Note: the PDK is modified. The flow below ran on IHP SG13G2 with a modified .lib file, in which the cells' delays, pin capacitances and power were randomly rescaled. The results are therefore not those of the original IHP SG13G2. The other PDK files (.lef, .gds, wire RC) are unchanged.

`config.mk`:
```
export PLATFORM = ihp-sg13g2
export DESIGN_NAME = ring_tap_sweeper_flat
export DESIGN_NICKNAME = d
export VERILOG_FILES = /design/src/rtl/ring_osc_pkg.sv /design/src/rtl/ring_tap_sweeper_if.sv /design/src/rtl/edge_sync_counter.sv /design/src/rtl/ring_tap_sweeper.sv /design/src/flat_wrapper.sv
export SDC_FILE = /design/constraint.sdc
export NUM_CORES = 1
export LEC_CHECK = 0
export BUFFER_PORTS_ARGS = -buffer_cell sg13g2_buf_2
export CAP_MARGIN = 15
export CORE_MARGIN = 17
export CORE_UTILIZATION = 50
export CTS_CLUSTER_SIZE = 8
export DETAILED_ROUTE_END_ITERATION = 8
export HOLD_SLACK_MARGIN = 0.05
export LIB_FILES = /design/modified/sg13g2_stdcell_typ_1p20V_25C.lib
export PLACE_DENSITY_LB_ADDON = 0.12
export SYNTH_ARGS = -nofsm -noshare
export SYNTH_HDL_FRONTEND = slang
export SYNTH_SLANG_ARGS = --single-unit
```
`constraint.sdc`:
```
create_clock -name clk -period 2.6 [get_ports clk]
set_input_delay 0.78 -clock clk [delete_from_list [all_inputs] [get_ports clk]]
set_output_delay 0.78 -clock clk [all_outputs]
set_load 0.05 [all_outputs]
```
`src/rtl/ring_osc_pkg.sv`:
```
// Shared types and constants for the tapped ring oscillator sweeper.
// The state encoding is fixed at 3 bits so that readout logic can decode it directly.
package ring_osc_pkg;

  localparam int TAP_W    = 4;
  localparam int NUM_TAPS = 16;

  typedef enum logic [2:0] {
    S_IDLE    = 3'd0,
    S_FLUSH   = 3'd1,
    S_SETTLE  = 3'd2,
    S_MEASURE = 3'd3,
    S_REPORT  = 3'd4
  } state_t;

  // Out-of-range tap indices saturate at the highest physical tap.
  function automatic logic [TAP_W-1:0] clamp_tap(input int tap);
    if (tap > NUM_TAPS - 1) begin
      clamp_tap = TAP_W'(NUM_TAPS - 1);
    end else begin
      clamp_tap = TAP_W'(tap);
    end
  endfunction

endpackage

```
`src/rtl/ring_tap_sweeper_if.sv`:
```
// Result channel from the sweeper to the VGA/readout logic.
// A result transfers on any cycle where res_valid and res_ready are both high.
interface ring_tap_sweeper_if
  import ring_osc_pkg::*;
#(
  parameter int COUNT_W = 16
);
  logic               res_valid;
  logic               res_ready;
  logic [TAP_W-1:0]   res_tap;
  logic [COUNT_W-1:0] res_count;

  modport master (
    output res_valid,
    output res_tap,
    output res_count,
    input  res_ready
  );

  modport slave (
    input  res_valid,
    input  res_tap,
    input  res_count,
    output res_ready
  );
endinterface

```
`src/rtl/edge_sync_counter.sv`:
```
// Synchronises the asynchronous ring_div input and counts its rising edges.
// count_next includes an edge seen this cycle so the caller can capture a final value.
module edge_sync_counter #(
  parameter int COUNT_W = 16
) (
  input  logic               clk,
  input  logic               rst_n,
  input  logic               ring_div,
  input  logic               clr,
  input  logic               en,
  output logic [COUNT_W-1:0] count_next
);
  localparam logic [COUNT_W-1:0] COUNT_MAX = {COUNT_W{1'b1}};
  localparam logic [COUNT_W-1:0] COUNT_ONE = {{(COUNT_W-1){1'b0}}, 1'b1};

  logic [2:0]         sync_r;
  logic               rise_s;
  logic [COUNT_W-1:0] count_r;
  logic [COUNT_W-1:0] count_next_s;

  // sync_r[1] is the second synchroniser stage, sync_r[2] the edge-detect history.
  assign rise_s = sync_r[1] & ~sync_r[2];

  // Saturating increment on each detected edge while enabled.
  always_comb begin
    count_next_s = count_r;
    if (en && rise_s && (count_r != COUNT_MAX)) begin
      count_next_s = count_r + COUNT_ONE;
    end else begin
      count_next_s = count_r;
    end
  end

  // Synchroniser shift chain and counter state.
  always_ff @(posedge clk or negedge rst_n) begin
    if (!rst_n) begin
      sync_r  <= 3'b000;
      count_r <= {COUNT_W{1'b0}};
    end else begin
      sync_r <= {sync_r[1:0], ring_div};
      if (clr) begin
        count_r <= {COUNT_W{1'b0}};
      end else begin
        count_r <= count_next_s;
      end
    end
  end

  assign count_next = count_next_s;

endmodule

```
`src/rtl/ring_tap_sweeper.sv`:
```
// Sequences the tapped ring oscillator: flush, settle, gated edge count, report.
// In sweep mode it steps taps 0..LAST_TAP; results leave over a valid/ready channel.
module ring_tap_sweeper
  import ring_osc_pkg::*;
#(
  parameter int FLUSH_CYCLES  = 16,
  parameter int SETTLE_CYCLES = 64,
  parameter int GATE_CYCLES   = 4096,
  parameter int COUNT_W       = 16,
  parameter int LAST_TAP      = 13
) (
  input  logic             clk,
  input  logic             rst_n,
  input  logic             start,
  input  logic             sweep,
  input  logic [TAP_W-1:0] tap_req,
  input  logic             abort,
  input  logic             ring_div,
  output logic             ring_ena,
  output logic [TAP_W-1:0] ring_tap,
  output logic             busy,
  ring_tap_sweeper_if.master res
);
  localparam int MAX_FS     = (FLUSH_CYCLES > SETTLE_CYCLES) ? FLUSH_CYCLES : SETTLE_CYCLES;
  localparam int MAX_CYCLES = (MAX_FS > GATE_CYCLES) ? MAX_FS : GATE_CYCLES;
  localparam int PH_W       = (MAX_CYCLES > 1) ? $clog2(MAX_CYCLES) : 1;

  localparam logic [PH_W-1:0]  FLUSH_LD  = PH_W'(FLUSH_CYCLES - 1);
  localparam logic [PH_W-1:0]  SETTLE_LD = PH_W'(SETTLE_CYCLES - 1);
  localparam logic [PH_W-1:0]  GATE_LD   = PH_W'(GATE_CYCLES - 1);
  localparam logic [PH_W-1:0]  PH_ONE    = {{(PH_W-1){1'b0}}, 1'b1};
  localparam logic [TAP_W-1:0] LAST_T    = clamp_tap(LAST_TAP);

  state_t             state_r;
  state_t             state_n;
  logic [PH_W-1:0]    phase_r;
  logic               phase_done_s;
  logic               meas_done_s;
  logic               sweep_r;
  logic               ring_ena_r;
  logic [TAP_W-1:0]   ring_tap_r;
  logic               busy_r;
  logic               res_valid_r;
  logic [TAP_W-1:0]   res_tap_r;
  logic [COUNT_W-1:0] res_count_r;
  logic [COUNT_W-1:0] cnt_next_s;
  logic               cnt_en_s;
  logic               cnt_clr_s;

  assign phase_done_s = (phase_r == {PH_W{1'b0}});
  assign cnt_en_s     = (state_r == S_MEASURE);
  assign cnt_clr_s    = (state_r != S_MEASURE);
  assign meas_done_s  = (state_r == S_MEASURE) && (state_n == S_REPORT);

  edge_sync_counter #(
    .COUNT_W (COUNT_W)
  ) u_counter (
    .clk        (clk),
    .rst_n      (rst_n),
    .ring_div   (ring_div),
    .clr        (cnt_clr_s),
    .en         (cnt_en_s),
    .count_next (cnt_next_s)
  );

  // State register.
  always_ff @(posedge clk or negedge rst_n) begin
    if (!rst_n) begin
      state_r <= S_IDLE;
    end else begin
      state_r <= state_n;
    end
  end

  // Next-state logic; abort overrides every busy state, and beats start in IDLE.
  always_comb begin
    state_n = state_r;
    if ((state_r != S_IDLE) && abort) begin
      state_n = S_IDLE;
    end else begin
      case (state_r)
        S_IDLE: begin
          if (start && !abort) state_n = S_FLUSH;
          else                 state_n = S_IDLE;
        end
        S_FLUSH: begin
          if (phase_done_s) state_n = S_SETTLE;
          else              state_n = S_FLUSH;
        end
        S_SETTLE: begin
          if (phase_done_s) state_n = S_MEASURE;
          else              state_n = S_SETTLE;
        end
        S_MEASURE: begin
          if (phase_done_s) state_n = S_REPORT;
          else              state_n = S_MEASURE;
        end
        S_REPORT: begin
          if (res_ready_accept()) begin
            if (sweep_r && (ring_tap_r < LAST_T)) state_n = S_FLUSH;
            else                                  state_n = S_IDLE;
          end else begin
            state_n = S_REPORT;
          end
        end
        default: state_n = S_IDLE;
      endcase
    end
  end

  function automatic logic res_ready_accept();
    res_ready_accept = res_valid_r && res.res_ready;
  endfunction

  // Shared phase down-counter, reloaded with the length of each timed state on entry.
  always_ff @(posedge clk or negedge rst_n) begin
    if (!rst_n) begin
      phase_r <= {PH_W{1'b0}};
    end else if (state_n != state_r) begin
      case (state_n)
        S_FLUSH:   phase_r <= FLUSH_LD;
        S_SETTLE:  phase_r <= SETTLE_LD;
        S_MEASURE: phase_r <= GATE_LD;
        default:   phase_r <= {PH_W{1'b0}};
      endcase
    end else if (!phase_done_s) begin
      phase_r <= phase_r - PH_ONE;
    end
  end

  // Registered outputs derived from the upcoming state; the tap only moves while the ring is off.
  always_ff @(posedge clk or negedge rst_n) begin
    if (!rst_n) begin
      sweep_r     <= 1'b0;
      ring_ena_r  <= 1'b0;
      ring_tap_r  <= {TAP_W{1'b0}};
      busy_r      <= 1'b0;
      res_valid_r <= 1'b0;
      res_tap_r   <= {TAP_W{1'b0}};
      res_count_r <= {COUNT_W{1'b0}};
    end else begin
      ring_ena_r <= (state_n == S_SETTLE) || (state_n == S_MEASURE);
      busy_r     <= (state_n != S_IDLE);
      if ((state_r == S_IDLE) && (state_n == S_FLUSH)) begin
        sweep_r    <= sweep;
        ring_tap_r <= sweep ? {TAP_W{1'b0}} : tap_req;
      end else if ((state_r == S_REPORT) && (state_n == S_FLUSH)) begin
        ring_tap_r <= ring_tap_r + {{(TAP_W-1){1'b0}}, 1'b1};
      end
      if (meas_done_s) begin
        res_valid_r <= 1'b1;
        res_tap_r   <= ring_tap_r;
        res_count_r <= cnt_next_s;
      end else if (state_n != S_REPORT) begin
        res_valid_r <= 1'b0;
      end
    end
  end

  assign ring_ena      = ring_ena_r;
  assign ring_tap      = ring_tap_r;
  assign busy          = busy_r;
  assign res.res_valid = res_valid_r;
  assign res.res_tap   = res_tap_r;
  assign res.res_count = res_count_r;

endmodule
```
`src/flat_wrapper.sv`:
```
// flat-port wrapper written by rule: the top's interface ports become plain ports
module ring_tap_sweeper_flat import ring_osc_pkg::*;
#(
  parameter int FLUSH_CYCLES  = 16,
  parameter int SETTLE_CYCLES = 64,
  parameter int GATE_CYCLES   = 4096,
  parameter int COUNT_W       = 16,
  parameter int LAST_TAP      = 13
)
  (clk, rst_n, start, sweep, tap_req, abort, ring_div, ring_ena, ring_tap, busy, res_res_valid, res_res_tap, res_res_count, res_res_ready);
  ring_tap_sweeper_if #(.COUNT_W(COUNT_W)) res_i ();
  input  logic clk;
  input  logic rst_n;
  input  logic start;
  input  logic sweep;
  input  logic [TAP_W-1:0] tap_req;
  input  logic abort;
  input  logic ring_div;
  output logic ring_ena;
  output logic [TAP_W-1:0] ring_tap;
  output logic busy;
  output wire logic [$bits(res_i.res_valid)-1:0] res_res_valid;
  output wire logic [$bits(res_i.res_tap)-1:0] res_res_tap;
  output wire logic [$bits(res_i.res_count)-1:0] res_res_count;
  input wire logic [$bits(res_i.res_ready)-1:0] res_res_ready;
  assign res_res_valid = res_i.res_valid;
  assign res_res_tap = res_i.res_tap;
  assign res_res_count = res_i.res_count;
  assign res_i.res_ready = res_res_ready;
  ring_tap_sweeper #(.FLUSH_CYCLES(FLUSH_CYCLES), .SETTLE_CYCLES(SETTLE_CYCLES), .GATE_CYCLES(GATE_CYCLES), .COUNT_W(COUNT_W), .LAST_TAP(LAST_TAP)) u_core (.clk(clk), .rst_n(rst_n), .start(start), .sweep(sweep), .tap_req(tap_req), .abort(abort), .ring_div(ring_div), .ring_ena(ring_ena), .ring_tap(ring_tap), .busy(busy), .res(res_i));
endmodule
```
`ihp-sg13g2_excerpts/config.mk`:
```
# Some lines of ihp-sg13g2/config.mk
# A value set with ?= is a default, which the design's own settings replace.
export DONT_USE_CELLS += \
sg13g2_lgcp_1 \
sg13g2_sighold \
sg13g2_slgcp_1 \
sg13g2_dfrbp_2
export CORE_MARGIN ?= 17.5
export PLACE_DENSITY ?= 0.65
export MIN_ROUTING_LAYER    ?= Metal2
export MAX_ROUTING_LAYER    ?= Metal5
```
`ihp-sg13g2_excerpts/tech.lef`:
```
# Some lines of ihp-sg13g2/lef/sg13g2_tech.lef
LAYER Metal2
  TYPE ROUTING ;
  DIRECTION VERTICAL ;
  PITCH 0.48 ;
  WIDTH 0.20 ;
END Metal2
LAYER Metal3
  TYPE ROUTING ;
  DIRECTION HORIZONTAL ;
  PITCH 0.42 ;
  WIDTH 0.20 ;
END Metal3
LAYER Metal4
  TYPE ROUTING ;
  DIRECTION VERTICAL ;
  PITCH 0.48 ;
  WIDTH 0.20 ;
END Metal4
LAYER Metal5
  TYPE ROUTING ;
  DIRECTION HORIZONTAL ;
  PITCH 0.42 ;
  WIDTH 0.20 ;
END Metal5
# Some lines of ihp-sg13g2/lef/sg13g2_stdcell.lef
SITE CoreSite
  CLASS CORE ;
  SIZE 0.48 BY 3.78 ;
END CoreSite
```
`ihp-sg13g2_excerpts/setRC.tcl`:
```
# Some lines of ihp-sg13g2/setRC.tcl
# kohm/um and pF/um, for estimates until the routed wires are extracted.
set_layer_rc -layer Metal2 -resistance 2.53519E-03 -capacitance 1.69121E-04
set_layer_rc -layer Metal3 -resistance 1.54329E-03 -capacitance 1.82832E-04
set_layer_rc -layer Metal4 -resistance 6.31424E-04 -capacitance 1.66454E-04
set_layer_rc -layer Metal5 -resistance 6.84051E-04 -capacitance 8.57431E-05
set_wire_rc -signal -resistance 2.07259E-03 -capacitance 1.73072E-04
set_wire_rc -clock -resistance 2.48603E-03 -capacitance 1.44812E-04
```
`ihp-sg13g2_excerpts/modified/cells.lib`:
```
/* Modified .lib (not the original IHP SG13G2 values) */
/* Excerpt of the modified library that the flow read. It holds, for a selection of cell families,
   the type with the most total area after synthesis of run 1. Some cells of the worst setup path
   after synthesis of run 1 are included. Some of that path's arcs have their delay table, with only
   the index points near the path's slews and loads. Of an arc's conditions, only those that set its
   delay on the path are kept. The other tables are samples, cut to their first index points.
   Everything else is left out. */
/* /design/modified/sg13g2_stdcell_typ_1p20V_25C.lib (modified) */
library (sg13g2_stdcell_typ_1p20V_25C) {
  delay_model : table_lookup;
  capacitive_load_unit (1,pf);
  leakage_power_unit : "1pW";
  time_unit : "1ns";
  voltage_unit : "1V";
  input_threshold_pct_fall : 50;
  input_threshold_pct_rise : 50;
  nom_voltage : 1.2;
  output_threshold_pct_fall : 50;
  output_threshold_pct_rise : 50;
  slew_lower_threshold_pct_fall : 20;
  slew_lower_threshold_pct_rise : 20;
  slew_upper_threshold_pct_fall : 80;
  slew_upper_threshold_pct_rise : 80;
  power_lut_template (POWER_7x7ds1) {
    variable_1 : input_transition_time;
    variable_2 : total_output_net_capacitance;
  }
  lu_table_template (TIMING_DELAY_7x7ds1) {
    variable_1 : input_net_transition;
    variable_2 : total_output_net_capacitance;
  }
  power_lut_template (passive_POWER_7x1ds1) {
    variable_1 : input_transition_time;
  }
  cell (sg13g2_a21o_1) {
    area : 12.7008;
    pin (X) {
      direction : "output";
      function : "((A1*A2)+B1)";
      timing () {
        related_pin : "B1";
        timing_sense : positive_unate;
        timing_type : combinational;
        when : "(A1 * !A2)";
        cell_rise (TIMING_DELAY_7x7ds1) {
          index_1 ("0.0966, 0.174, 0.3294");
          index_2 ("0.001, 0.0234, 0.039");
          values ( \
            "0.0973824, 0.173373, 0.221988", \
            "0.121184, 0.199788, 0.248424", \
            "0.154395, 0.238325, 0.286892" \
          );
        }
      }
    }
    pin (A1) {
      direction : "input";
      capacitance : 0.00312522;
    }
    pin (A2) {
      direction : "input";
      capacitance : 0.00322844;
    }
    pin (B1) {
      direction : "input";
      capacitance : 0.00302637;
    }
  }
  cell (sg13g2_a21oi_1) {
    area : 9.072;
    cell_leakage_power : 77.8444;
    pin (Y) {
      direction : "output";
      function : "!((A1*A2)+B1)";
      timing () {
        related_pin : "B1";
        timing_sense : negative_unate;
        timing_type : combinational;
        when : "(A1 * !A2)";
        cell_fall (TIMING_DELAY_7x7ds1) {
          index_1 ("0.174, 0.3294");
          index_2 ("0.001, 0.0234");
          values ( \
            "0.0623195, 0.173621", \
            "0.0790312, 0.231567" \
          );
        }
      }
      internal_power () {
        related_pin : "B1";
        rise_power (POWER_7x7ds1) {
          index_1 ("0.0186, 0.0966, 0.174");
          index_2 ("0.001, 0.0234");
          values ( \
            "0.00295441, 0.00354387", \
            "0.0028761, 0.00321601", \
            "0.00307897, 0.00311517" \
          );
        }
      }
    }
    pin (A1) {
      direction : "input";
      capacitance : 0.00346601;
    }
    pin (A2) {
      direction : "input";
      capacitance : 0.00350691;
    }
    pin (B1) {
      direction : "input";
      capacitance : 0.00331003;
    }
  }
  cell (sg13g2_and2_1) {
    area : 9.072;
    cell_leakage_power : 129.353;
    pin (X) {
      direction : "output";
      function : "(A*B)";
    }
    pin (A) {
      direction : "input";
      capacitance : 0.00300022;
    }
    pin (B) {
      direction : "input";
      capacitance : 0.00299262;
    }
  }
  cell (sg13g2_and3_1) {
    area : 12.7008;
    pin (X) {
      direction : "output";
      function : "(A*B*C)";
      timing () {
        related_pin : "B";
        timing_sense : positive_unate;
        timing_type : combinational;
        cell_rise (TIMING_DELAY_7x7ds1) {
          index_1 ("0.0966, 0.174, 0.3294");
          index_2 ("0.001, 0.0234");
          values ( \
            "0.133674, 0.212148", \
            "0.157133, 0.237321", \
            "0.192123, 0.275517" \
          );
        }
      }
    }
    pin (A) {
      direction : "input";
      capacitance : 0.00299215;
    }
    pin (B) {
      direction : "input";
      capacitance : 0.002967;
    }
    pin (C) {
      direction : "input";
      capacitance : 0.00297653;
    }
  }
  cell (sg13g2_buf_1) {
    area : 7.2576;
    cell_leakage_power : 105.904;
    pin (X) {
      direction : "output";
      function : "A";
      timing () {
        related_pin : "A";
        timing_sense : positive_unate;
        timing_type : combinational;
        cell_rise (TIMING_DELAY_7x7ds1) {
          index_1 ("0.0186, 0.0966");
          index_2 ("0.039, 0.0648");
          values ( \
            "0.197025, 0.286216", \
            "0.239165, 0.328216" \
          );
        }
      }
    }
    pin (A) {
      direction : "input";
      capacitance : 0.00341772;
    }
  }
  cell (sg13g2_dfrbpq_1) {
    area : 48.9888;
    cell_leakage_power : 387.992;
    pin (Q) {
      direction : "output";
      function : "IQ";
      timing () {
        related_pin : "CLK";
        timing_sense : non_unate;
        timing_type : rising_edge;
        cell_rise (TIMING_DELAY_7x7ds1) {
          index_1 ("0.0186, 0.0966");
          index_2 ("0.001, 0.0234");
          values ( \
            "0.17038, 0.241496", \
            "0.211332, 0.283075" \
          );
        }
      }
    }
    pin (CLK) {
      direction : "input";
      capacitance : 0.00404373;
      internal_power () {
        rise_power (passive_POWER_7x1ds1) {
          index_1 ("0.0186, 0.0966, 0.174");
          values ( \
            "0.0101631, 0.00980766, 0.00983195" \
          );
        }
      }
    }
    pin (D) {
      direction : "input";
      capacitance : 0.00207265;
    }
    pin (RESET_B) {
      direction : "input";
      capacitance : 0.00742652;
    }
    ff (IQ,IQN) {
      clear : "RESET_B'";
      clocked_on : "CLK";
      next_state : "D";
    }
  }
  cell (sg13g2_inv_1) {
    area : 5.4432;
    cell_leakage_power : 64.8933;
    pin (Y) {
      direction : "output";
      function : "!(A)";
      timing () {
        related_pin : "A";
        timing_sense : negative_unate;
        timing_type : combinational;
        cell_rise (TIMING_DELAY_7x7ds1) {
          index_1 ("0.0186, 0.0966");
          index_2 ("0.001, 0.0234");
          values ( \
            "0.0222099, 0.0916887", \
            "0.0430201, 0.137569" \
          );
        }
      }
    }
    pin (A) {
      direction : "input";
      capacitance : 0.00335492;
    }
  }
  cell (sg13g2_mux2_1) {
    area : 18.144;
    cell_leakage_power : 140.413;
    pin (X) {
      direction : "output";
      function : "(!S*A0)+(S*A1)";
      timing () {
        related_pin : "A0";
        timing_sense : positive_unate;
        timing_type : combinational;
        cell_rise (TIMING_DELAY_7x7ds1) {
          index_1 ("0.0186, 0.0966, 0.174");
          index_2 ("0.001, 0.0234, 0.039");
          values ( \
            "0.116644, 0.220909, 0.286447", \
            "0.169077, 0.273834, 0.339514", \
            "0.204757, 0.310833, 0.376725" \
          );
        }
      }
    }
    pin (A0) {
      direction : "input";
      capacitance : 0.00325324;
    }
    pin (A1) {
      direction : "input";
      capacitance : 0.00337499;
    }
    pin (S) {
      direction : "input";
      capacitance : 0.00590886;
    }
  }
  cell (sg13g2_nand3_1) {
    area : 9.072;
    cell_leakage_power : 78.4663;
    pin (Y) {
      direction : "output";
      function : "!(A*B*C)";
      timing () {
        related_pin : "A";
        timing_sense : negative_unate;
        timing_type : combinational;
        cell_rise (TIMING_DELAY_7x7ds1) {
          index_1 ("0.0186, 0.0966");
          index_2 ("0.001, 0.0234, 0.039");
          values ( \
            "0.0271557, 0.0947504, 0.140584", \
            "0.0522519, 0.14031, 0.187617" \
          );
        }
      }
    }
    pin (A) {
      direction : "input";
      capacitance : 0.00290857;
    }
    pin (B) {
      direction : "input";
      capacitance : 0.00303958;
    }
    pin (C) {
      direction : "input";
      capacitance : 0.00300896;
    }
  }
  cell (sg13g2_nor2_1) {
    area : 7.2576;
    cell_leakage_power : 67.9973;
    pin (Y) {
      direction : "output";
      function : "!(A+B)";
      timing () {
        related_pin : "B";
        timing_sense : negative_unate;
        timing_type : combinational;
        cell_rise (TIMING_DELAY_7x7ds1) {
          index_1 ("0.0186, 0.0966");
          index_2 ("0.001, 0.0234, 0.039");
          values ( \
            "0.0510389, 0.241753, 0.371487", \
            "0.0839784, 0.292591, 0.422469" \
          );
        }
      }
      internal_power () {
        related_pin : "B";
        rise_power (POWER_7x7ds1) {
          index_1 ("0.0186, 0.0966, 0.174");
          index_2 ("0.001, 0.0234, 0.039");
          values ( \
            "0.00199674, 0.00237021, 0.00237245", \
            "0.00192217, 0.00214379, 0.00217554", \
            "0.00205991, 0.00212402, 0.00214104" \
          );
        }
      }
    }
    pin (A) {
      direction : "input";
      capacitance : 0.00310149;
    }
    pin (B) {
      direction : "input";
      capacitance : 0.00297744;
    }
  }
  cell (sg13g2_o21ai_1) {
    area : 9.072;
    cell_leakage_power : 69.652;
    pin (Y) {
      direction : "output";
      function : "!((A1+A2)*B1)";
      timing () {
        related_pin : "A1";
        timing_sense : negative_unate;
        timing_type : combinational;
        cell_rise (TIMING_DELAY_7x7ds1) {
          index_1 ("0.0186, 0.0966, 0.174");
          index_2 ("0.001, 0.0234");
          values ( \
            "0.0574837, 0.192319", \
            "0.0819995, 0.220188", \
            "0.0979402, 0.244038" \
          );
        }
      }
    }
    pin (A1) {
      direction : "input";
      capacitance : 0.0047876;
    }
    pin (A2) {
      direction : "input";
      capacitance : 0.00474365;
    }
    pin (B1) {
      direction : "input";
      capacitance : 0.00455767;
    }
  }
  cell (sg13g2_or4_1) {
    area : 14.5152;
    cell_leakage_power : 120.386;
    pin (X) {
      direction : "output";
      function : "(A+B+C+D)";
      timing () {
        related_pin : "A";
        timing_sense : positive_unate;
        timing_type : combinational;
        cell_rise (TIMING_DELAY_7x7ds1) {
          index_1 ("0.0186, 0.0966");
          index_2 ("0.001, 0.0234");
          values ( \
            "0.075656, 0.153654", \
            "0.123906, 0.201732" \
          );
        }
      }
    }
    pin (A) {
      direction : "input";
      capacitance : 0.00362299;
    }
    pin (B) {
      direction : "input";
      capacitance : 0.00349601;
    }
    pin (C) {
      direction : "input";
      capacitance : 0.00345015;
    }
    pin (D) {
      direction : "input";
      capacitance : 0.00333521;
    }
  }
  cell (sg13g2_xnor2_1) {
    area : 14.5152;
    cell_leakage_power : 136.337;
    pin (Y) {
      direction : "output";
      function : "!(A^B)";
      timing () {
        related_pin : "A";
        timing_sense : non_unate;
        timing_type : combinational;
        cell_rise (TIMING_DELAY_7x7ds1) {
          index_1 ("0.0186, 0.0966");
          index_2 ("0.001, 0.0234, 0.039");
          values ( \
            "0.0685391, 0.234883, 0.348197", \
            "0.103242, 0.275415, 0.389188" \
          );
        }
      }
    }
    pin (A) {
      direction : "input";
      capacitance : 0.00646506;
    }
    pin (B) {
      direction : "input";
      capacitance : 0.00585156;
    }
  }
}
```
# results with the modified .lib
# Yosys cells after proc, flatten, opt, wreduce, memory -nomap -nowiden

Cells that the tools add are included.

Register bits after elaboration: 62
Output and inout bits: 27
Word-level logic and storage cells: 65
Bits of input ports: 11

Reduce and logical (&&, ||, !) cells: 17
Add/subtract/negate cells: 3
Bitwise operators: 2
Equal/unequal tests: 13
Muxes and demuxes: 18
Magnitude comparators: 1

Operators by type and width:

| cell                  | number |
|---|---|
| $pmux 12 s3           | 1 |
| $mux 16               | 2 |
| $mux 12               | 2 |
| $add 16x1->16 const B | 1 |
| $ne 16x16->1 const B  | 1 |
| $pmux 3 s5            | 1 |
| $eq 3x2->1 const B    | 4 |
| $logic_not 12->1      | 1 |
| $mux 4                | 3 |
| $sub 12x1->12 const B | 1 |
| $logic_and 1x1->1     | 9 |
| $mux 3                | 3 |
| $eq 3x1->1 const B    | 2 |
| $eq 3x3->1 const B    | 2 |
| $reduce_bool 3->1     | 2 |
| $mux 1                | 5 |
| $add 4x1->4 const B   | 1 |
| $lt 4x4->1 const B    | 1 |
| $reduce_bool 2->1     | 2 |
| $logic_not 3->1       | 1 |
| $ne 3x2->1 const B    | 1 |
| $ne 3x3->1            | 1 |
| $ne 3x3->1 const B    | 1 |
| $mux 2                | 1 |
| other kinds (5)       | 5 |

# Depth between registers and ports, before layout

Gate-level depths: netlist of run 1.

Word-level depth: 10
Mapped depth: 6
Gate-level depth less buffers: 5

# By module

Synthesis of run 1 repeated with hierarchy kept, for this count alone.

Cells, all modules: 303
Area total of the unflattened synthesis: 5,649.9 sq um

Modules (own cells, without submodules):

| module            | times used | area each (sq um) | cells each | sequential area each (sq um) |
|---|---|---|---|---|
| ring_tap_sweeper  | 1          | 3,717.6           | 183        | 2,057.5 |
| edge_sync_counter | 1          | 1,932.3           | 120        | 930.8 |

# Worst setup path after synthesis of run 1

OpenSTA, ideal clock, no wires.

Path type: input to register
From: input port abort
To: register u_core.phase_r[4]
Setup time: 0.131 ns
Required time: 2.470 ns
Path slack: 0.614 ns
Data arrival time: 1.856 ns
Path buffers: 1
Cell stages on the path: 6
Path through: nor2_1 and3_1 buf_1 a21oi_1 a221oi_1 a21o_1

Cells in the longest elaborated chain, start to end: 8
Elaborated cells on any way between the ends: 13
Classes of those cells: 5 x eq/ne; 5 x mux; 3 x reduce/logical

RTL lines:

| element                                  | line                    | text |
|---|---|---|
| from (decl)                              | flat_wrapper.sv:17      | `input logic abort;` |
| $logic_not 1->1                          | ring_tap_sweeper.sv:83  | `if (start && !abort) state_n = S_FLUSH;` |
| $logic_and 1x1->1                        | ring_tap_sweeper.sv:83  |  |
| $mux 1                                   | ring_tap_sweeper.sv:83  |  |
| $pmux 3 s5                               | ring_tap_sweeper.sv:81  | `case (state_r)` |
| $mux 3 *                                 | ring_tap_sweeper.sv:78  | `if ((state_r != S_IDLE) && abort) begin` |
| $eq 3x2->1 or $eq 3x1->1 (tied branches) | ring_tap_sweeper.sv:120 | `case (state_n)` |
| $pmux 12 s3                              | ring_tap_sweeper.sv:120 |  |
| $mux 12                                  | ring_tap_sweeper.sv:119 | `end else if (state_n != state_r) begin` |
| to (signal assigned)                     | ring_tap_sweeper.sv:118 | `phase_r <= {PH_W{1'b0}};` |
| to (signal assigned)                     | ring_tap_sweeper.sv:124 | `default: phase_r <= {PH_W{1'b0}};` |
| to (signal assigned)                     | ring_tap_sweeper.sv:127 | `phase_r <= phase_r - PH_ONE;` |
| to (decl)                                | ring_tap_sweeper.sv:36  | `logic [PH_W-1:0] phase_r;` |

Mark *: on every way between the ends. The rest lies on a longest branch, timed or not.
A chain may end at the register's enable or synchronous reset.

# Final worst setup path of run 1

From: register u_core.phase_r[8]
To: register u_core.res_count_r[15] (netlist: u_core.res.res_count[15])

Cells in the longest elaborated chain, start to end: 6
Elaborated cells on any way between the ends: 8
Classes of those cells: 1 x eq/ne; 5 x mux; 2 x reduce/logical

RTL lines:

| element                              | line                    | text |
|---|---|---|
| $logic_not 12->1 *                   | ring_tap_sweeper.sv:50  | `assign phase_done_s = (phase_r == {PH_W{1'b0}});` |
| $mux 3, or another cell as far along | ring_tap_sweeper.sv:95  | `if (phase_done_s) state_n = S_REPORT;` |
| $pmux 3 s5 *                         | ring_tap_sweeper.sv:81  |  |
| $mux 3 *                             | ring_tap_sweeper.sv:78  |  |
| $eq 3x3->1 *                         | ring_tap_sweeper.sv:53  | `assign meas_done_s = (state_r == S_MEASURE) && (state_n == S_REPORT);` |
| $logic_and 1x1->1 *                  | ring_tap_sweeper.sv:53  |  |
| to (signal assigned)                 | ring_tap_sweeper.sv:140 | `res_count_r <= {COUNT_W{1'b0}};` |
| to (signal assigned)                 | ring_tap_sweeper.sv:153 | `res_count_r <= cnt_next_s;` |
| to (decl)                            | ring_tap_sweeper.sv:45  | `logic [COUNT_W-1:0] res_count_r;` |

Marked as above.

# Use of the excerpt's cells after synthesis of run 1

Instances and area:

| library cell                  | number | total area (sq um) |
|---|---|---|
| dfrbpq_1                      | 61     | 2,988.3 |
| nor2_1                        | 33     | 239.5 |
| a21oi_1                       | 26     | 235.9 |
| o21ai_1                       | 20     | 181.4 |
| mux2_1                        | 8      | 145.2 |
| nand3_1                       | 15     | 136.1 |
| xnor2_1                       | 9      | 130.6 |
| a21o_1                        | 8      | 101.6 |
| inv_1                         | 11     | 59.9 |
| and2_1                        | 6      | 54.4 |
| and3_1                        | 4      | 50.8 |
| buf_1                         | 4      | 29.0 |
| or4_1                         | 2      | 29.0 |
| types not in the excerpt (16) | 76     | 776.4 |
| all cells                     | 283    | 5,158.2 |

# Cell delays on the worst setup path before layout of run 1

OpenSTA, ideal clock, no wires.

Path type: input to register
Arrival at the input port: 0.7800 ns

Arcs:

| library cell | timing arc | edge in and out | input slew (ns) | load capacitance (pF) | arc delay (ns) |
|---|---|---|---|---|---|
| nor2_1       | B->Y       | fall->rise      | 0.0000          | 0.0182                | 0.1863 |
| and3_1       | B->X       | rise->rise      | 0.2415          | 0.0035                | 0.1813 |
| buf_1        | A->X       | rise->rise      | 0.0400          | 0.0400                | 0.2119 |
| a21oi_1      | B1->Y      | rise->fall      | 0.2115          | 0.0161                | 0.1479 |
| a221oi_1     | B2->Y      | fall->rise      | 0.1538          | 0.0062                | 0.2236 |
| a21o_1       | B1->X      | rise->rise      | 0.1730          | 0.0021                | 0.1246 |

Data arrival time: 1.8555 ns
Required time: 2.4695 ns
Path slack: 0.6140 ns

# results with the modified .lib
==> results of run 1 <==
==> cells in the final DEF (no fill, tap or decap), drive strengths merged, types with 4 or more instances in the layout <==
master / n
dfrbpq: 61
nor3: 12
nor2b: 7
nand2b: 8
o21ai: 20
nand2: 17
nor4: 9
nor2: 33
nand3: 15
xnor2: 9
a21oi: 26
mux2: 8
inv: 11
buf: 81
a21o: 8
and2: 6
nand4: 4
xor2: 5
and3: 4
==> state kept, by name (all words and copies together) (netlist names), 2 cells and up <==
signal / flops
u_core.state_r: 2
u_core.phase_r: 12
u_core.u_counter.sync_r: 3
u_core.ring_tap: 4
u_core.u_counter.count_r: 16
u_core.res.res_count: 16
u_core.res.res_tap: 4
==> per-layer routing <==
metal | GRT usage [%] | vias up | wire length, µm
Metal4 | 0 | 0 | 131
Metal5 | 0 | - | 0
Metal2 | 17.0 | 982 | 4670
Metal1 | - | 1191 | -
Metal3 | 11.1 | 34 | 3820
==> worst reg2reg max path, stage by stage (launching register included) <==
cell and delay (ns):
dfrbpq_1 0.24, nor4_1 0.59, nand3_1 0.31, nor3_2 0.25
buf_1 0.32, buf_1 0.27, nor2_1 0.10, a21oi_1 0.09
==> per-stage QoR <==
stage          area (µm²)  hold slack (ns)
6_report             6050            0.221
5_1_grt              6050            0.227
4_1_cts              6050            0.226
3_5_place_dp         5630            0.213
3_3_place_gp         5630            0.213
2_1_floorplan        5160            0.203
==> how the worst min path moves through the flow <==
stage,start,to,slack [ns]
2_1_floorplan,u_core.u_counter.sync_r[0],u_core.u_counter.sync_r[1],0.20
3_3_place_gp,u_core.u_counter.sync_r[0],u_core.u_counter.sync_r[1],0.21
3_5_place_dp,u_core.u_counter.sync_r[0],u_core.u_counter.sync_r[1],0.21
5_1_grt,u_core.u_counter.sync_r[0],u_core.u_counter.sync_r[1],0.23
6_report,u_core.u_counter.sync_r[0],u_core.u_counter.sync_r[1],0.22
4_1_cts,u_core.u_counter.sync_r[0],u_core.u_counter.sync_r[1],0.23
==> logic make-up after synthesis <==
kind of cell,after synthesis
AO/OA/AOI/OAI,60
buffers and inverters,17
multiplexers,8
AND/OR/NAND/NOR,123
XOR/XNOR,14
flip-flops,61
==> area by class of cell <==
type / instances / area, µm² / share of cell area (%)
timing repair buffer: 61 / 517 / 8.55
clock buffer: 20 / 419 / 6.93
inverter: 11 / 59.9 / 0.990
multi-input combinational: 205 / 2060 / 34.1
sequential: 61 / 2990 / 49.4
==> power groups by stage <==
stage	clock network (µW)	logic, µW	registers [µW]
after floorplan	0	277	1540
after global placement	0	552	1430
after detailed placement	0	558	1440
after CTS	882	561	1420
after global routing	925	606	1430
final	869	557	1420
==> flow_summary.json, run 1 <==
{
  "dp_cells": 338,
  "ioPinCount": 38,
  "ys_seq_area_share_pct": 57.9,
  "hp-class": "reg2reg",
  "cts_setup_buffers": 0,
  "htreeDepth": 4,
  "dp_hpwl_um": 6560,
  "fmax_mhz": 432,
  "cap_violations": 0,
  "grt_pass1_wl_um": 14000,
  "critPathCapture": "u_core.res.res_count[15]",
  "rsz0062_at_grt": "no",
  "cts_hold_buffers": 0,
  "p_total_uw": 2840,
  "post_layout_nonfiller_instances": 358,
  "cts.path.max_buffers": 2,
  "synth_compound_area_share_pct": 11.5,
  "r2r_cells": 7,
  "synth_area_um2": 5160,
  "hold_viol_final": 0,
  "antennaDiodeCount": 0,
  "grt_max_degree": 17,
  "comb_power_share_pct": 19.6,
  "finClkSkew_ns": 0.00442,
  "fin_crit_ns": 2.32,
  "pwr-share-seq_pct": 49.8,
  "drt_iter0_drc": 90,
  "hold_depth": 0,
  "switchingPower_uw": 776,
  "worstPathCellList": "nor4_1, nand3_1, nor3_2, buf_1, buf_1, nor2_1, a21oi_1",
  "die_y_um": 136,
  "failed_checks": "max-fanout violations",
  "path_depth": 7,
  "cp.buffers_inverters": 2,
  "grt_pass1_vias": 2324,
  "p_leak_uw": 0.245,
  "nets": 368,
  "rows": 26,
  "antenna_left": 0,
  "clock-sinks": 61,
  "antenna_found_initial": 0,
  "synthCells": 283,
  "cts_resized": 0,
  "synth.most_common_cell": "dfrbpq_1",
  "drc": 0,
  "start_util_pct": 51.8,
  "finish.utilization_pct": 60.8,
  "vias_per_cell": 6.16,
  "status": "complete, but fails checks",
  "cp_max_fo": 8,
  "max_stage_delay_ns": 0.59,
  "syn_area_per_cell_um2": 18.2,
  "yosys-mux-area-fraction_pct": 2.81,
  "ir_drop_v": 0.00450,
  "wl_per_cell_um": 24.1,
  "synth_cell_types": 29,
  "fin_crit_sh_pct": 89.1,
  "worst_slack_ns": 0.283,
  "grt_overflow": 0,
  "synth_comb_area_leader": "simple AND/OR/NAND/NOR gates",
  "fillers": 543,
  "critPathCaptureType": "flip-flop",
  "pre_cts_ws_ns": 0.313,
  "p_clk_share_pct": 30.6,
  "yosys.area.top_type": "dfrbpq_1",
  "area_growth_pct": 17.2,
  "crit_arrival_ns": 2.67,
  "synth_common_cells": "61 x dfrbpq_1, 33 x nor2_1, 26 x a21oi_1, 20 x o21ai_1, 17 x nand2_1",
  "critical_path_class": "reg2reg",
  "dr.pass1.iters": 4,
  "cts_tree": "built",
  "n_tap_cell": 0,
  "clock_latency_ns": 0.50,
  "synth_area_leaders": "dfrbpq_1 58%, nor2_1 4.6%, a21oi_1 4.6%, o21ai_1 3.5%, mux2_1 2.8%",
  "port_buffers": 37,
  "place_congestion": 0.510,
  "synthSimpleGateAreaFrac_pct": 21.7,
  "swShare_pct": 27.3,
  "clk_pin_slew_ns": 0.05,
  "cp_slowest_cell": "nor4_1",
  "crit_start": "u_core.phase_r[8]",
  "cts-root-buf": "buf_4",
  "yosys_warnings": 1,
  "cts_buffers": 17,
  "worst-r2r-setup-slack_ns": 0.28,
  "critical_path_required_ns": 2.96,
  "tightestPinTransition_ns": 0.634,
  "final.setup.tns_ns": 0,
  "slew-limit-headroom_pct": 74.7,
  "synthesis.nets": 294,
  "r2r_start": "u_core.phase_r[8]",
  "synth_flop_cell": "dfrbpq_1",
  "wl_um": 8620,
  "drive_above_1_share_pct": 17.9,
  "power.density_nw_per_um2": 470,
  "synth_xor_area_share_pct": 3.94,
  "intPower_uw": 2070,
  "r2r_end": "u_core.res.res_count[15]",
  "dieArea_um2": 18400,
  "die_w_um": 136,
  "core-area_um2": 9950,
  "grt_util_all_layers_pct": 6.84,
  "synth-seq-cells": 61,
  "synth_top_cell_area_share_pct": 57.9,
  "crit_family": "simple AND/OR/NAND/NOR gates",
  "drv_fanout": 1,
  "cpMostUsedCell": "buf_1",
  "start_kind": "flip-flop",
  "setup_violations": 0,
  "vias": 2207,
  "final_max_slew_viol_count": 0
}
Note: power is estimated with default switching activity, not from simulation.
==> inputs of run 2 (changes only) <==
==> constraint.sdc (replaced) <==
create_clock -name clk -period 2.9 [get_ports clk]
set_input_delay 0.87 -clock clk [delete_from_list [all_inputs] [get_ports clk]]
set_output_delay 0.87 -clock clk [all_outputs]
set_load 0.05 [all_outputs]
# results with the modified .lib
==> run 2 against run 1 <==
- the flow still finishes with violations (max-fanout violations)
- worst setup slack better by 0.13 ns
- maximum frequency is 6.9% lower
- die area stayed put
- cell area is 0.42% lower
- sequential power is 11% lower
- routed wire length is 1.8% lower
- non-clock buffer count is 3 lower
- register-to-register slack better by 0.13 ns
- clock power is 11% lower
==> flow_summary.json, run 2 (synthesized netlist as in run 1, its figures left out) <==
{
  "grt_pass1_wl_um": 13600,
  "drive_above_1_share_pct": 17.5,
  "cts.path.max_buffers": 2,
  "grt_overflow": 0,
  "setup_violations": 0,
  "antenna_found_initial": 0,
  "vias_per_cell": 6.14,
  "grt_max_degree": 17,
  "slew-limit-headroom_pct": 76.8,
  "wl_metal3_um": 3730,
  "fmax_mhz": 402,
  "drt_iter0_drc": 104,
  "final.setup.tns_ns": 0,
  "htreeDepth": 4,
  "wl_per_cell_um": 23.9,
  "hold_viol_final": 0,
  "place_congestion": 0.504,
  "rsz0062_at_grt": "no",
  "grt_util_all_layers_pct": 6.83,
  "fin_crit_sh_pct": 85.9,
  "metal4WireLength_um": 189,
  "dieArea_um2": 18400,
  "cts_setup_buffers": 0,
  "port_buffers": 37,
  "start_util_pct": 51.8,
  "cp_max_fo": 7,
  "crit_arrival_ns": 2.87,
  "status": "complete, but fails checks",
  "cts_buffers": 17,
  "area_growth_pct": 16.7,
  "final_max_slew_viol_count": 0,
  "ir_drop_v": 0.00395,
  "tightestPinTransition_ns": 0.581,
  "antennaDiodeCount": 0,
  "vias": 2178,
  "dp_cells": 335,
  "fin_crit_ns": 2.49,
  "grt_pass1_vias": 2221,
  "drc": 0,
  "failed_checks": "max-fanout violations",
  "route.layer.metal2.wl_um": 4550,
  "ioPinCount": 38,
  "clock-sinks": 61,
  "die_w_um": 136,
  "core-area_um2": 9950,
  "drv_fanout": 1,
  "final_common_cell": "dfrbpq_1",
  "clk_pin_slew_ns": 0.05,
  "hp-class": "reg2reg",
  "post_layout_nonfiller_instances": 355,
  "critical_path_required_ns": 3.28,
  "finClkSkew_ns": 0.00556,
  "die_y_um": 136,
  "topRoutingLayerUsed": "Metal4",
  "power.density_nw_per_um2": 422,
  "critical_path_class": "reg2reg",
  "nets": 365,
  "start_kind": "flip-flop",
  "clock_latency_ns": 0.51,
  "wl_um": 8470,
  "cts_tree": "built",
  "critPathCaptureType": "flip-flop",
  "cap_violations": 0,
  "p_leak_uw": 0.249,
  "cts_hold_buffers": 0,
  "antenna_left": 0,
  "dp_hpwl_um": 6400,
  "n_tap_cell": 0,
  "rows": 26,
  "dr.pass1.iters": 4,
  "cts_resized": 0,
  "final_cell_mix": "61 x dfrbpq_1, 42 x buf_2, 33 x nor2_1",
  "cts-root-buf": "buf_4"
}
[run 2: layer usage]
layer,up-vias,track usage (%)
Metal5,-,0
Metal1,1187,-
Metal3,36,11.2
Metal2,955,16.6
Metal4,0,0.153
[run 2: final timing paths]
check | from | to | slack [ns] | cells past startpoint
min in group asynchronous | rst_n | u_core.phase_r[6] | 0.66 | 1
max | u_core.phase_r[8] | u_core.res.res_count[2] | 0.41 | 5
max reg2reg | u_core.phase_r[8] | u_core.res.res_count[2] | 0.41 | 5
min reg2reg | u_core.u_counter.sync_r[0] | u_core.u_counter.sync_r[1] | 0.23 | 0
max in group asynchronous | rst_n | u_core.u_counter.count_r[2] | 1.48 | 3
min | u_core.u_counter.sync_r[0] | u_core.u_counter.sync_r[1] | 0.23 | 0
[run 2: cell type report]
cell class	instances	area (µm²)
inverters	11	59.9
fillers	523	3930
flip-flops and latches	61	2990
clock buffers	20	419
multi-input cells	205	2060
repair buffers	58	492
[run 2: where the power goes]
| group | switching, µW | internal (µW) |
|---|---|---|
| clock | 306 | 471 |
| combinational | 311 | 185 |
| sequential | 69.9 | 1200 |
| total | 687 | 1850 |
[run 2: per-stage QoR]
stage / cell area (µm²) / setup slack (ns) / hold slack [ns] / util [%] / total power (µW)
5_1_grt: 6020 / 0.174 / 0.234 / 60.5 / 2650
4_1_cts: 6020 / 0.436 / 0.227 / 60.5 / 2560
3_3_place_gp: 5600 / 0.684 / 0.212 / 56.3 / 1770
3_5_place_dp: 5600 / 0.447 / 0.216 / 56.3 / 1780
6_report: 6020 / 0.410 / 0.229 / 60.5 / 2540
2_1_floorplan: 5160 / 0.824 / 0.203 / - / 1630
[run 2: worst max-delay path: stages (launching register included)]
cell	delay, ns
dfrbpq_1	0.24
nor4_1	0.54
nand3_1	0.43
nor3_2	0.59
buf_1	0.29
mux2_1	0.28
==> inputs of run 3 (changes only) <==
--- a/config.mk
+++ b/config.mk
@@ -5,12 +5,12 @@
 export SDC_FILE = /design/constraint.sdc
 export NUM_CORES = 1
 export LEC_CHECK = 0
-export BUFFER_PORTS_ARGS = -buffer_cell sg13g2_buf_2
 export CAP_MARGIN = 15
 export CORE_MARGIN = 17
 export CORE_UTILIZATION = 50
 export CTS_CLUSTER_SIZE = 8
 export DETAILED_ROUTE_END_ITERATION = 8
+export DONT_BUFFER_PORTS = 1
 export HOLD_SLACK_MARGIN = 0.05
 export LIB_FILES = /design/modified/sg13g2_stdcell_typ_1p20V_25C.lib
 export PLACE_DENSITY_LB_ADDON = 0.12
# results with the modified .lib
==> run 3 against run 2 <==
- the run still ends with max-fanout violations unresolved
- flip-flop and latch count is the same
- first-iteration DRC count shrank 5.8%
- via count fell by 4.9%
- total power shrank 2.6%
- clock power barely moved
- register-to-register slack gained 0.11 ns
- routed wire length shrank 5.4%
- clock skew up 0.0049 ns
- maximum frequency rose by 4.6%
- non-clock buffer count shrank 46
- core utilization shrank 4.1 points
==> flow_summary.json, run 3 (synthesized netlist as in run 1, its figures left out) <==
{
  "cp_max_fo": 8,
  "critPathCaptureType": "flip-flop",
  "rsz0062_at_grt": "no",
  "dr.pass1.iters": 5,
  "finClkSkew_ns": 0.0104,
  "wl_um": 8010,
  "antenna_found_initial": 0,
  "hp-class": "reg2reg",
  "route.layer.metal2.wl_um": 4300,
  "wl_metal3_um": 3670,
  "nets": 319,
  "tightestPinTransition_ns": 0.525,
  "cp_slowest_cell": "nor3_2",
  "dieArea_um2": 18400,
  "vias_per_cell": 6.71,
  "grt_overflow": 0,
  "drt_iter0_drc": 98,
  "max_stage_delay_ns": 0.57,
  "drc": 0,
  "dp_hpwl_um": 5710,
  "cts-root-buf": "buf_4",
  "place_congestion": 0.502,
  "vias": 2072,
  "final_max_slew_viol_count": 0,
  "critical_path_class": "reg2reg",
  "final.setup.tns_ns": 0,
  "cp.buffers_inverters": 1,
  "power.density_nw_per_um2": 441,
  "antennaDiodeCount": 0,
  "wl_per_cell_um": 25.9,
  "fin_crit_sh_pct": 82.1,
  "critical_path_required_ns": 3.27,
  "antenna_left": 0,
  "die_y_um": 136,
  "cts_tree": "built",
  "rows": 26,
  "whs_ns": 0.214,
  "cts_hold_buffers": 0,
  "setup_violations": 0,
  "fmax_mhz": 420,
  "die_w_um": 136,
  "htreeDepth": 4,
  "status": "complete, but fails checks",
  "min_from": "u_core.u_counter.sync_r[0]",
  "core-area_um2": 9950,
  "hold_viol_final": 0,
  "clk_pin_slew_ns": 0.05,
  "worstPathCellList": "nor4_1, nand3_1, nor3_2, buf_1, nor2_1, a21oi_1",
  "start_util_pct": 51.8,
  "grt_util_all_layers_pct": 6.48,
  "r2r_start": "u_core.phase_r[8]",
  "worst-r2r-setup-slack_ns": 0.52,
  "r2r_cells": 6,
  "clock-sinks": 61,
  "cap_violations": 0,
  "ioPinCount": 38,
  "ir_drop_v": 0.00446,
  "hold_end": "u_core.u_counter.sync_r[1]",
  "dp_cells": 289,
  "p_leak_uw": 0.270,
  "post_layout_nonfiller_instances": 309,
  "n_tap_cell": 0,
  "drive_above_1_share_pct": 7.44,
  "crit_family": "simple AND/OR/NAND/NOR gates",
  "final_cell_mix": "61 x dfrbpq_1, 33 x nor2_1, 26 x a21oi_1",
  "grt_max_degree": 62,
  "r2r_end": "u_core.res.res_count[13]",
  "drv_fanout": 1,
  "area_growth_pct": 8.90,
  "fillers": 532,
  "cts.path.max_buffers": 2,
  "port_buffers": 0,
  "hold_depth": 0,
  "final_common_cell": "dfrbpq_1",
  "grt_pass1_vias": 2103,
  "failed_checks": "max-fanout violations",
  "cts_buffers": 17,
  "cts_setup_buffers": 0,
  "slew-limit-headroom_pct": 79.1,
  "grt_pass1_wl_um": 13000,
  "fin_crit_ns": 2.38,
  "cts_resized": 0,
  "start_kind": "flip-flop",
  "clock_latency_ns": 0.52,
  "metal4WireLength_um": 46,
  "crit_arrival_ns": 2.75
}
run 3: cell types whose count changed in the layout (fill, tap and decap cells not counted), sizes merged:
cell and change:
buf -46
run 3: worst reg2reg max path: stages, from the launching register on:
cell      delay [ns]
dfrbpq_1        0.24
nor4_1          0.50
nand3_1         0.41
nor3_2          0.57
buf_1           0.32
nor2_1          0.10
a21oi_1         0.11
run 3: final cells by class:
class | instances | area, µm² | area share [%]
sequential | 61 | 2990 | 53.2
multi-input combinational | 205 | 2060 | 36.7
clock buffer | 20 | 419 | 7.46
timing repair buffer | 12 | 87.1 | 1.55
inverter | 11 | 59.9 | 1.07
run 3: power by group:
group / internal, µW / switching (µW)
sequential: 1200 / 167
clock: 471 / 308
combinational: 145 / 184
total: 1820 / 659
run 3: worst max path at each step:
stage	from	end	slack (ns)	depth (start not counted)
floorplan	abort	u_core.phase_r[4]	0.82	6
detailed placement	u_core.phase_r[8]	u_core.res.res_count[11]	0.55	6
global route	u_core.phase_r[8]	u_core.res.res_count[13]	0.26	6
global placement	u_core.phase_r[8]	u_core.res.res_count[14]	0.67	6
finish	u_core.phase_r[8]	u_core.res.res_count[13]	0.52	6
CTS	u_core.phase_r[8]	u_core.res.res_count[13]	0.53	6
run 3: metal layers:
layer	global-route usage [%]	part of all wire, %
Metal5	0	0
Metal4	0	0.57
Metal3	10.3	46
Metal2	16.2	54
run 3: stage by stage:
stage                     power, µW  area, µm²  util [%]  setup WS (ns)
after floorplan                1630       5160         -          0.824
after global placement         1710       5200      52.2          0.670
after detailed placement       1710       5200      52.2          0.552
after CTS                      2490       5620      56.4          0.529
after global routing           2570       5620      56.4          0.259
final                          2480       5620      56.4          0.519
